<file path="config.mk">
export PLATFORM = asap7
export DESIGN_NAME = dvi_tmds_tx
export DESIGN_NICKNAME = d
export VERILOG_FILES = /design/src/rtl/dvi_pkg.sv /design/src/rtl/dvi_tmds_tx_encoder.sv /design/src/rtl/dvi_tmds_tx.sv
export SDC_FILE = /design/constraint.sdc
export NUM_CORES = 1
export LEC_CHECK = 0
export BUFFER_PORTS_ARGS = -buffer_cell BUFx2_ASAP7_75t_R
export CORE_MARGIN = 1
export CORE_UTILIZATION = 50
export CORNER = TC
export DETAILED_ROUTE_END_ITERATION = 12
export PLACE_DENSITY_LB_ADDON = 0.25
export SYNTH_ARGS = -nofsm -noshare
export SYNTH_HDL_FRONTEND = slang
export SYNTH_SLANG_ARGS = --single-unit
</file>
<file path="constraint.sdc">
# times in ps, capacitances in fF
create_clock -name clk -period 2110 [get_ports clk]
set_input_delay 422 -clock clk [delete_from_list [all_inputs] [get_ports clk]]
set_output_delay 422 -clock clk [all_outputs]
set_load 1 [all_outputs]
</file>
<file path="src/rtl/dvi_pkg.sv">
// Shared constants, types and helpers for the DVI TMDS transmitter.
package dvi_pkg;

  localparam int SYM_W = 10;
  localparam int CNT_W = 6;

  // Control-period symbols indexed by {c1,c0}
  localparam logic [SYM_W-1:0] CTRL_00 = 10'b1101010100;
  localparam logic [SYM_W-1:0] CTRL_01 = 10'b0010101011;
  localparam logic [SYM_W-1:0] CTRL_10 = 10'b0101010100;
  localparam logic [SYM_W-1:0] CTRL_11 = 10'b1010101011;

  // TMDS clock channel: five ones then five zeros, LSB first
  localparam logic [SYM_W-1:0] CLK_PATTERN = 10'b0000011111;

  // One captured pixel as delivered by the timing generator
  typedef struct packed {
    logic       blank;
    logic       v_sync;
    logic       h_sync;
    logic [7:0] red;
    logic [7:0] green;
    logic [7:0] blue;
  } video_t;

  localparam video_t VIDEO_RST = '{blank: 1'b1, default: '0};

  // Number of set bits in a byte (0..8)
  function automatic logic [3:0] ones8(input logic [7:0] v);
    logic [3:0] n;
    n = '0;
    for (int i = 0; i < 8; i++) n = n + {3'b000, v[i]};
    return n;
  endfunction

  // Control symbol for a {c1,c0} pair
  function automatic logic [SYM_W-1:0] ctrl_sym(input logic [1:0] c);
    logic [SYM_W-1:0] s;
    unique case (c)
      2'b00:   s = CTRL_00;
      2'b01:   s = CTRL_01;
      2'b10:   s = CTRL_10;
      default: s = CTRL_11;
    endcase
    return s;
  endfunction

endpackage

</file>
<file path="src/rtl/dvi_tmds_tx_encoder.sv">
// TMDS 8b/10b encoder for one colour channel: transition-minimising stage
// (stage 1) followed by DC balancing against a running disparity (stage 2).
// Both stages fire once per pixel, one and two clk edges after the load strobe.
module tmds_channel_encoder
  import dvi_pkg::*;
(
  input  logic             clk,
  input  logic             rst,
  input  logic             ld,
  input  logic             blank,
  input  logic [1:0]       c,
  input  logic [7:0]       d,
  output logic [SYM_W-1:0] sym
);

  logic                    st1_q, st2_q;
  logic [8:0]              qm_q, qm_d;
  logic                    blank1_q;
  logic [1:0]              c1_q;
  logic [3:0]              n1_d;
  logic [3:0]              n1q;
  logic signed [CNT_W-1:0] n1s, disp;
  logic signed [CNT_W-1:0] cnt_q, cnt_d;
  logic [SYM_W-1:0]        sym_q, sym_d;

  // Stage enables: the load strobe delayed by one and two edges
  // NOTE: sequential state uses non-blocking (<=) so every register samples
  // pre-edge values regardless of statement order.
  always_ff @(posedge clk) begin
    if (rst) begin
      st1_q <= 1'b0;
      st2_q <= 1'b0;
    end else begin
      st1_q <= ld;
      st2_q <= st1_q;
    end
  end

  // Stage 1: choose XOR or XNOR chain to minimise transitions
  always_comb begin
    logic [8:0] q;
    // NOTE: every comb output gets a default first so no path leaves it
    // unassigned, which would otherwise infer a latch.
    q    = '0;
    n1_d = ones8(d);
    // NOTE: blocking (=) here is deliberate: each chain bit reads the bit
    // computed on the previous line within the same evaluation.
    q[0] = d[0];
    if (n1_d > 4'd4 || (n1_d == 4'd4 && !d[0])) begin
      for (int i = 1; i < 8; i++) q[i] = ~(q[i-1] ^ d[i]);
      q[8] = 1'b0;
    end else begin
      for (int i = 1; i < 8; i++) q[i] = q[i-1] ^ d[i];
      q[8] = 1'b1;
    end
    qm_d = q;
  end

  // Stage 1 registers, carrying blank/control alongside the data
  always_ff @(posedge clk) begin
    if (rst) begin
      qm_q     <= '0;
      blank1_q <= 1'b1;
      c1_q     <= 2'b00;
    end else if (st1_q) begin
      qm_q     <= qm_d;
      blank1_q <= blank;
      c1_q     <= c;
    end
  end

  // Stage 2: DC balance; disp = n1q - n0q = 2*n1q - 8
  always_comb begin
    n1q   = ones8(qm_q[7:0]);
    n1s   = signed'({2'b00, n1q});
    disp  = (n1s <<< 1) - 6'sd8;
    sym_d = sym_q;
    cnt_d = cnt_q;
    if (blank1_q) begin
      sym_d = ctrl_sym(c1_q);
      cnt_d = '0;
    end else if (cnt_q == '0 || disp == '0) begin
      sym_d = {~qm_q[8], qm_q[8], qm_q[8] ? qm_q[7:0] : ~qm_q[7:0]};
      cnt_d = qm_q[8] ? (cnt_q + disp) : (cnt_q - disp);
    end else if (cnt_q[CNT_W-1] == disp[CNT_W-1]) begin
      sym_d = {1'b1, qm_q[8], ~qm_q[7:0]};
      cnt_d = cnt_q + (qm_q[8] ? 6'sd2 : 6'sd0) - disp;
    end else begin
      sym_d = {1'b0, qm_q[8], qm_q[7:0]};
      cnt_d = cnt_q - (qm_q[8] ? 6'sd0 : 6'sd2) + disp;
    end
  end

  // Stage 2 registers: output symbol and running disparity
  always_ff @(posedge clk) begin
    if (rst) begin
      sym_q <= CTRL_00;
      cnt_q <= '0;
    end else if (st2_q) begin
      sym_q <= sym_d;
      cnt_q <= cnt_d;
    end
  end

  assign sym = sym_q;

endmodule

</file>
<file path="src/rtl/dvi_tmds_tx.sv">
// DVI/HDMI TMDS transmitter: captures one pixel per pixel_clk rising edge,
// encodes three colour channels and serialises each 10-bit symbol LSB-first.
// Optional clock channel serialiser enabled by defining DVI_TX_CLK_CH_EN;
// otherwise tmds_clk is tied low.
module dvi_tmds_tx
  import dvi_pkg::*;
(
  input  logic       clk,
  input  logic       rst,
  input  logic       pixel_clk,
  input  logic       blanking,
  input  logic       h_sync,
  input  logic       v_sync,
  input  logic [7:0] red,
  input  logic [7:0] green,
  input  logic [7:0] blue,
  output logic [2:0] tmds_d,
  output logic       tmds_clk
);

  logic                    pclk_q;
  logic                    ld;
  video_t                  vid_q;
  logic [SYM_W-1:0]        sym_b, sym_g, sym_r;
  logic [2:0][SYM_W-1:0]   sym_all;
  logic [2:0][SYM_W-1:0]   sh_q, sh_d;

  // Pixel strobe edge detector; ld marks the symbol frame boundary
  always_ff @(posedge clk) begin
    if (rst) pclk_q <= 1'b0;
    else     pclk_q <= pixel_clk;
  end

  assign ld = pixel_clk & ~pclk_q;

  // Stage 0: capture the pixel on the load edge
  always_ff @(posedge clk) begin
    if (rst) begin
      vid_q <= VIDEO_RST;
    end else if (ld) begin
      vid_q <= '{blank: blanking, v_sync: v_sync, h_sync: h_sync,
                 red: red, green: green, blue: blue};
    end
  end

  // Blue carries the syncs during blanking; green and red carry 00
  tmds_channel_encoder u_enc_b (
    .clk   (clk),
    .rst   (rst),
    .ld    (ld),
    .blank (vid_q.blank),
    .c     ({vid_q.v_sync, vid_q.h_sync}),
    .d     (vid_q.blue),
    .sym   (sym_b)
  );

  tmds_channel_encoder u_enc_g (
    .clk   (clk),
    .rst   (rst),
    .ld    (ld),
    .blank (vid_q.blank),
    .c     (2'b00),
    .d     (vid_q.green),
    .sym   (sym_g)
  );

  tmds_channel_encoder u_enc_r (
    .clk   (clk),
    .rst   (rst),
    .ld    (ld),
    .blank (vid_q.blank),
    .c     (2'b00),
    .d     (vid_q.red),
    .sym   (sym_r)
  );

  assign sym_all = {sym_r, sym_g, sym_b};

  // Serialiser next state: reload on ld (truncating any early frame),
  // otherwise shift right with zero fill (late frames emit zeros)
  always_comb begin
    sh_d = sh_q;
    for (int i = 0; i < 3; i++) begin
      sh_d[i] = ld ? sym_all[i] : {1'b0, sh_q[i][SYM_W-1:1]};
    end
  end

  // Data serialiser registers
  always_ff @(posedge clk) begin
    if (rst) sh_q <= '0;
    else     sh_q <= sh_d;
  end

  assign tmds_d = {sh_q[2][0], sh_q[1][0], sh_q[0][0]};

`ifdef DVI_TX_CLK_CH_EN
  logic [SYM_W-1:0] ck_q, ck_d;

  // Clock channel next state, framed identically to the data lanes
  always_comb begin
    ck_d = ld ? CLK_PATTERN : {1'b0, ck_q[SYM_W-1:1]};
  end

  // Clock channel serialiser register
  always_ff @(posedge clk) begin
    if (rst) ck_q <= '0;
    else     ck_q <= ck_d;
  end

  assign tmds_clk = ck_q[0];
`else
  assign tmds_clk = 1'b0;
`endif

endmodule

</file>
==> results.toml, run 1 <==
[run_status]
status = "finished with violations"
violations = "slew limit"

[floorplanning]
initial_core_util_pct = 51.3
dieArea_um2 = 334
die_x_um = 18.3
rows = 59
coreArea_um2 = 258
io_pins = 34
die_h_um = 18.3

[detailed_routing]
drt_iter0_markers = 203
num_vias = 8327
routed-wl-m3_um = 990
wl_mm = 2.10
wire_per_inst_um = 1.80
m2_length_um = 958
drc = 0
dr.pass1.iters = 4
wl_m4_um = 118
ant_nets = 0
via_per_inst = 7.14

[cts]
holdBufCountCts = 0
cts_tree = "done"
htreeDepth = 4
cts_post_setup_buffers_inserted = 0
cts_buffers = 17
worstSkewPairLatency_ps = 84
root_buffer = "BUFx4"
cts_sinks = 135
clockBufferDepth = 2
cts.clk_slew.worst_paths_ps = 15
cts-resized-gates = 0

[timing]
drv_slew = 42
timing.hold.ws_ps = 50.6
hold_viol = 0
fin_crit_sh_pct = 42.6
setup_tns_ps = 0
skew_ps = 5.86
rsz0062_at_grt = "no"
setup_viol_count_final = 0
timing.fmax_mhz = 1110
period_needed_ps = 899
worst_pin_slew_ps = 348
relSlewSlack_pct = -8.80

[layout]
final_cell_mix = "135 x INVx1, 135 x DFFHQNx1, 121 x NAND2x1"
final_nets = 1104
num_antenna_cells = 0
drive_gt1_share_pct = 36.9
fillers = 1344
synthToLayoutAreaGrowth_pct = 5.20

[yosys]
yosysWarningCount = 1
synthCells = 1048
synth.yosys.seq_area_share_pct = 29.7
avgSynthCellArea_um2 = 0.126
synth_area_um2 = 132
synth_seq_cells = 135
ys_types = 35
syn_nets = 1117

[setup_path]
r2r_cells = 17
start_kind = "flip-flop"
path_class = "reg2reg"
worstPathRequired_ps = 2174
cp-end-kind = "flip-flop"
cp_max_fo = 7
arrival_ps = 963

[worst_hold_path]
hold_path.class = "reg2reg"
hold_depth = 1

[power]
power_density_nw_per_um2 = 1990
p_leak_nw = 123
peakVddDrop_mv = 0.789

[global_route]
grt_pass1_wl_mm = 3.51
grt_pass1_vias = 7462
grt_max_degree = 110
gr-usage-all-layers_pct = 7.71
overflow = 0

[place]
dp_hpwl_mm = 1.48
io_buffers = 32
globalplace.congestion = 0.568

[flow_run]
maxCapViolCount = 0
## worst paths after layout
kind	start	end	slack (ps)
min	u_enc_b.sym[9]	sh_q[9]	51
max reg2reg	u_enc_b.qm_q[1]	u_enc_b.cnt_q[4]	1211
min reg2reg	u_enc_b.sym[9]	sh_q[9]	51
max	u_enc_b.qm_q[1]	u_enc_b.cnt_q[4]	1211
## cell type report
type	instances	area [um^2]	area share, %
Inverter	137	6.04	4.33
Tap cell	118	3.44	2.47
Tie cell	1	0.0437	0.0314
Timing Repair Buffer	36	2.74	1.97
Clock buffer	26	5.19	3.73
Clock inverter	6	0.554	0.398
Multi-Input combinational cell	707	81.9	58.8
Sequential cell	135	39.4	28.3
## per-stage QoR
| step | setup slack [ps] | util, % | area, um^2 | total power, W | std cells |
|---|---|---|---|---|---|
| after global routing | 1166 | 54.0 | 139 | 0.000287 | 1166 |
| after CTS | 1214 | 54.0 | 139 | 0.000279 | 1166 |
| after floorplan | 1290 | - | 132 | 0.000189 | 1048 |
| after detailed placement | 1221 | 51.8 | 134 | 0.000196 | 1134 |
| after global placement | 1237 | 51.8 | 134 | 0.000195 | 1134 |
| final | 1211 | 54.0 | 139 | 0.000278 | 1166 |
## where the power goes
group           total, W  internal [W]  switching [W]
sequential     0.0000858     0.0000811     0.00000464
combinational   0.000108     0.0000559      0.0000523
clock          0.0000837     0.0000518      0.0000318
## state kept, by name, summed over array words and instances (netlist names), 9 cells and up
register and flops:
u_enc_g.qm_q 9, vid_q 27, u_enc_b.sym 10, u_enc_g.sym 10, u_enc_r.sym 10, u_enc_r.qm_q 9
sh_q 27, u_enc_b.qm_q 9
## cells by family after synthesis
family / synth area share [%]
AO/OA/AOI/OAI: 21.7
XOR/XNOR: 12.6
other: 0.0330
flip-flops: 29.7
adder cells (fa/ha/maj): 7.10
buffers and inverters: 8.37
AND/OR/NAND/NOR: 20.4
## per-layer routing
layer / vias to the layer above / share of wire (%) / GRT usage (%)
M3: 285 / 47 / 14.7
M1: 3378 / - / -
M2: 4631 / 46 / 19.4
M6: 0 / 0 / 0
M5: 0 / 1.5 / 1.69
M4: 33 / 5.6 / 1.91
M7: - / 0 / 0
## cell usage after synthesis
library cell,instances,area [um^2]
OA21x2,29,2.96
BUFx6f,1,0.146
AO32x1,3,0.350
BUFx3,2,0.175
AO221x1,10,1.46
OA211x2,95,11.1
AO21x1,60,5.25
AOI211x1,3,0.525
AOI221x1,3,0.612
AO22x1,20,2.62
AOI21x1,11,1.28
AND2x2,48,4.20
TIELOx1,1,0.0437
INVx1,136,5.95
DFFHQNx1,135,39.4
AND5x1,6,0.700
OAI21x1,9,1.05
INVx3,1,0.0729
NAND2x1,121,10.6
XNOR2x2,85,13.6
OR3x2,1,0.102
OA22x2,6,0.875
XOR2x2,19,3.05
OAI22x1,4,0.583
MAJx2,11,1.44
AND4x1,12,1.22
BUFx2,65,4.74
NOR2x1,40,3.50
OR4x1,17,1.74
NOR3x1,4,0.642
AND3x1,15,1.31
AOI22x1,1,0.146
OR3x1,12,1.05
FAx1,39,7.96
OR2x2,23,2.01
## worst max-delay path, cell delays in order, from the launching register on
cell and delay (ps):
DFFHQNx1 65, INVx1 23, FAx1 75, XOR2x2 52
FAx1 45, INVx1 18, FAx1 145, INVx1 55
FAx1 128, FAx1 70, FAx1 34, XNOR2x2 36
OR3x1 33, AND3x1 20, AOI211x1 17, AOI21x1 12
AO221x1 35, AOI21x1 12
Power figures use the tool's default switching activity.
==> run 2, diff against run 1 <==
clock period = 940 ps   (was 2110 ps; I/O delays follow)
==> run 2 against run 1 <==
  * Sequential power up 120%
  * Clock skew up 2.1 ps
  * Global-route usage up 0.22 points
  * Routed wire length grew 2.3%
  * First-iteration DRC count fell by 2.5%
  * Clock power rose by 130%
  * Combinational power increased by 130%
  * Largest cell class unchanged
  * Critical endpoint unchanged
  * Highest routed layer unchanged
  * The run now ends clean
  * Largest power group unchanged
  * Fmax rose by 0.73%
==> results.toml, run 2 (same netlist as run 1, synthesis figures left out) <==
[power]
p_leak_nw = 124
peakVddDrop_mv = 1.46
power_density_nw_per_um2 = 4470
total_power_w = 0.000630

[global_route]
grt_max_degree = 110
grt_pass1_wl_mm = 3.61
overflow = 0
gr-usage-all-layers_pct = 7.93
grt_pass1_vias = 7750

[layout]
biggestRegsByFlops = "sh_q x27, vid_q x27"
final_cell_mix = "135 x INVx1, 135 x DFFHQNx1, 121 x NAND2x1"
final_nets = 1106
synthToLayoutAreaGrowth_pct = 6.53
drive_gt1_share_pct = 37.0
num_antenna_cells = 0
postLayoutCellArea_um2 = 141
fillers = 1339

[timing]
setup_viol_count_final = 0
hold_viol = 0
rsz0062_at_grt = "no"
fin_crit_sh_pct = 94.9
drv_slew = 0
timing.fmax_mhz = 1120
skew_ps = 8.00
timing.hold.ws_ps = 49.9
setup_tns_ps = 0
worst_slack_ps = 47.5
worst_pin_slew_ps = 298
relSlewSlack_pct = 6.84
period_needed_ps = 893

[cts]
cts-resized-gates = 0
htreeDepth = 4
cts_buffers = 17
cts_post_setup_buffers_inserted = 0
holdBufCountCts = 0
cts_sinks = 135
cts.clk_slew.worst_paths_ps = 17
cts_tree = "done"
root_buffer = "BUFx4"
clockBufferDepth = 2
worstSkewPairLatency_ps = 87

[place]
io_buffers = 32
dp_hpwl_mm = 1.51
dpl_cell_area_um2 = 134
post-place-ws_ps = 53.0
globalplace.congestion = 0.570

[worst_hold_path]
hp-start = "u_enc_r.sym[9]"
holdPathEnd = "sh_q[29]"
hold_path.class = "reg2reg"
hold_depth = 1

[floorplanning]
coreArea_um2 = 258
rows = 59
initial_core_util_pct = 51.3
io_pins = 34
dieArea_um2 = 334
die_h_um = 18.3
die_x_um = 18.3

[setup_path]
r2r_cells = 17
reg2reg_slack_ps = 47
start_kind = "flip-flop"
worstPathRequired_ps = 1005
r2r-start = "u_enc_b.qm_q[1]"
cp-end-kind = "flip-flop"
arrival_ps = 958
path_class = "reg2reg"
r2r_end = "u_enc_b.cnt_q[4]"
cp_max_fo = 7

[detailed_routing]
wl_mm = 2.15
drt_iter0_markers = 198
wl_m4_um = 153
ant_nets = 0
dr.pass1.iters = 5
via_per_inst = 7.23
m2_length_um = 921
num_vias = 8440
wire_per_inst_um = 1.84
drc = 0
routed-wl-m3_mm = 1.05

[run_status]
status = "completed"

[flow_run]
maxCapViolCount = 0
## run 2: routing by layer
layer / GRT usage, % / vias up / part of all wire (%)
M7: 0 / - / 0
M6: 0 / 0 / 0
M5: 1.55 / 0 / 1.1
M4: 1.89 / 23 / 7.1
M3: 15.5 / 329 / 49
M2: 19.7 / 4707 / 43
M1: - / 3381 / -
## run 2: how the worst max path moves through the flow
stage | start | endpoint | cells past startpoint
after floorplan | u_enc_b.qm_q[1] | u_enc_b.cnt_q[4] | 17
after global placement | u_enc_b.qm_q[1] | u_enc_b.cnt_q[4] | 17
after detailed placement | u_enc_b.qm_q[0] | u_enc_b.cnt_q[4] | 17
after CTS | u_enc_b.qm_q[0] | u_enc_b.cnt_q[4] | 17
after global routing | u_enc_b.qm_q[0] | u_enc_b.cnt_q[4] | 17
final | u_enc_b.qm_q[1] | u_enc_b.cnt_q[4] | 17
## run 2: layout make-up
cell class                      count  area (um^2)  area share, %
Timing Repair Buffer               38         2.92           2.07
Clock inverter                     12         2.89           2.05
Inverter                          137         6.04           4.28
Multi-Input combinational cell    707         81.9           58.1
Tie cell                            1       0.0437         0.0310
Clock buffer                       20         4.45           3.15
Sequential cell                   135         39.4           27.9
Tap cell                          118         3.44           2.44
## run 2: per-stage QoR
stage	cells	util (%)
floorplan	1048	-
global placement	1136	51.8
detailed placement	1136	51.8
CTS	1168	54.7
global route	1168	54.7
finish	1168	54.7
## run 2: where the power goes
group / total, W / switching (W) / leakage (nW) / internal [W]
clock network: 0.000194 / 0.0000842 / 8.58 / 0.000109
logic: 0.000245 / 0.000118 / 84.9 / 0.000126
registers: 0.000192 / 0.0000101 / 30.1 / 0.000182
## run 2: critical path, stage by stage (launching register included)
cell and delay [ps]:
DFFHQNx1 66, INVx1 24, FAx1 75, XOR2x2 52, FAx1 45, INVx1 18
FAx1 142, INVx1 54, FAx1 126, FAx1 68, FAx1 34, XNOR2x2 35
OR3x1 33, AND3x1 21, AOI211x1 17, AOI21x1 13, AO221x1 35, AOI21x1 12
==> run 3, diff against run 2 <==
clock period = 1060 ps   (was 940 ps; I/O delays follow)
==> run 3 against run 2 <==
  * Routed wire length shrank 1.2%
  * Die area is the same
  * First-iteration DRC count shrank 4.5%
  * Clock power shrank 18%
  * Cell area shrank 0.73%
  * Register-to-register slack gained 120 ps
  * Largest cell class unchanged
  * Largest power group unchanged
==> results.toml, run 3 (same netlist as run 1, synthesis figures left out) <==
[run_status]
status = "completed"

[timing]
hold_viol = 0
relSlewSlack_pct = 20.5
drv_slew = 0
setup_viol_count_final = 0
worst_slack_ps = 170
setup_tns_ps = 0
timing.hold.ws_ps = 51.2
period_needed_ps = 890
fin_crit_sh_pct = 84.0
timing.fmax_mhz = 1120
worst_pin_slew_ps = 254
rsz0062_at_grt = "no"
skew_ps = 6.02

[global_route]
grt_max_degree = 110
grt_use_m3_pct = 15.2
grt_pass1_wl_mm = 3.59
grt-busiest-layer = "M2"
grt_pass1_vias = 7655
overflow = 0
grt_util_m2_pct = 20.0
gr-usage-all-layers_pct = 7.85
m4_usage_pct = 1.79

[floorplanning]
die_h_um = 18.3
rows = 59
initial_core_util_pct = 51.3
dieArea_um2 = 334
coreArea_um2 = 258
io_pins = 34
die_x_um = 18.3

[setup_path]
r2r_cells = 17
start_kind = "flip-flop"
arrival_ps = 954
worstPathRequired_ps = 1124
r2r-start = "u_enc_b.qm_q[1]"
r2r_end = "u_enc_b.cnt_q[4]"
cp_max_fo = 7
path_class = "reg2reg"
reg2reg_slack_ps = 170
cp-end-kind = "flip-flop"

[cts]
cts_buffers = 17
htreeDepth = 4
holdBufCountCts = 0
cts_sinks = 135
cts_tree = "done"
root_buffer = "BUFx4"
clockBufferDepth = 2
cts-resized-gates = 0
cts_post_setup_buffers_inserted = 0
worstSkewPairLatency_ps = 85
cts.clk_slew.worst_paths_ps = 16

[detailed_routing]
drt_iter0_markers = 189
ant_nets = 0
num_vias = 8430
via_per_inst = 7.22
wire_per_inst_um = 1.82
drc = 0
dr.pass1.iters = 4
wl_mm = 2.12

[place]
post-place-ws_ps = 176
globalplace.congestion = 0.562
io_buffers = 32
dp_hpwl_mm = 1.49

[layout]
final_cell_mix = "135 x INVx1, 135 x DFFHQNx1, 121 x NAND2x1"
final_nets = 1106
biggestRegsByFlops = "sh_q x27, vid_q x27"
synthToLayoutAreaGrowth_pct = 5.75
num_antenna_cells = 0
drive_gt1_share_pct = 37.0

[power]
peakVddDrop_mv = 1.37
power_density_nw_per_um2 = 3900
p_leak_nw = 123

[worst_hold_path]
hold_depth = 1
hp-start = "u_enc_r.sym[9]"
hold_path.class = "reg2reg"
holdPathEnd = "sh_q[29]"

[flow_run]
maxCapViolCount = 0
==> run 3: cell type report <==
type / instances / area (um^2)
Multi-Input combinational cell: 707 / 81.9
Inverter: 137 / 6.04
Clock inverter: 12 / 2.08
Tie cell: 1 / 0.0437
Sequential cell: 135 / 39.4
Clock buffer: 20 / 4.21
Tap cell: 118 / 3.44
Timing Repair Buffer: 38 / 2.92
Fill cell: 1323 / 118
==> run 3: where the power goes <==
part           leakage [nW]  total [W]  internal (W)  switching [W]
registers              30.1   0.000170      0.000161     0.00000897
logic                  84.9   0.000216      0.000112       0.000104
clock network          7.91   0.000160     0.0000902      0.0000702
==> run 3: worst max path at each step <==
stage,startpoint,to,slack (ps),depth (start not counted)
after floorplan,u_enc_b.qm_q[1],u_enc_b.cnt_q[4],240,17
after global placement,u_enc_b.qm_q[1],u_enc_b.cnt_q[4],188,17
after detailed placement,u_enc_b.qm_q[1],u_enc_b.cnt_q[4],176,17
after CTS,u_enc_b.qm_q[1],u_enc_b.cnt_q[4],167,17
after global routing,u_enc_b.qm_q[0],u_enc_b.cnt_q[4],123,17
final,u_enc_b.qm_q[1],u_enc_b.cnt_q[4],170,17
==> run 3: stage by stage <==
step	cell area (um^2)	power, W	cells	util (%)
finish	140	0.000547	1168	54.3
floorplan	132	0.000376	1048	-
global route	140	0.000564	1168	54.3
global placement	134	0.000390	1136	51.8
CTS	140	0.000549	1168	54.3
detailed placement	134	0.000391	1136	51.8
==> run 3: per-layer routing <==
layer  part of all wire (%)  wire, um
M2                       45       963
M3                       48      1020
M4                      5.7       120
M5                     0.99        21
M6                        0         0
M7                        0         0
==> run 3: worst max-delay path, cell delays in order, from the launching register on <==
cell and delay, ps:
DFFHQNx1 65, INVx1 24, FAx1 76, XOR2x2 52
FAx1 45, INVx1 18, FAx1 138, INVx1 52
FAx1 125, FAx1 70, FAx1 35, XNOR2x2 36
OR3x1 33, AND3x1 20, AOI211x1 17, AOI21x1 13
AO221x1 35, AOI21x1 12
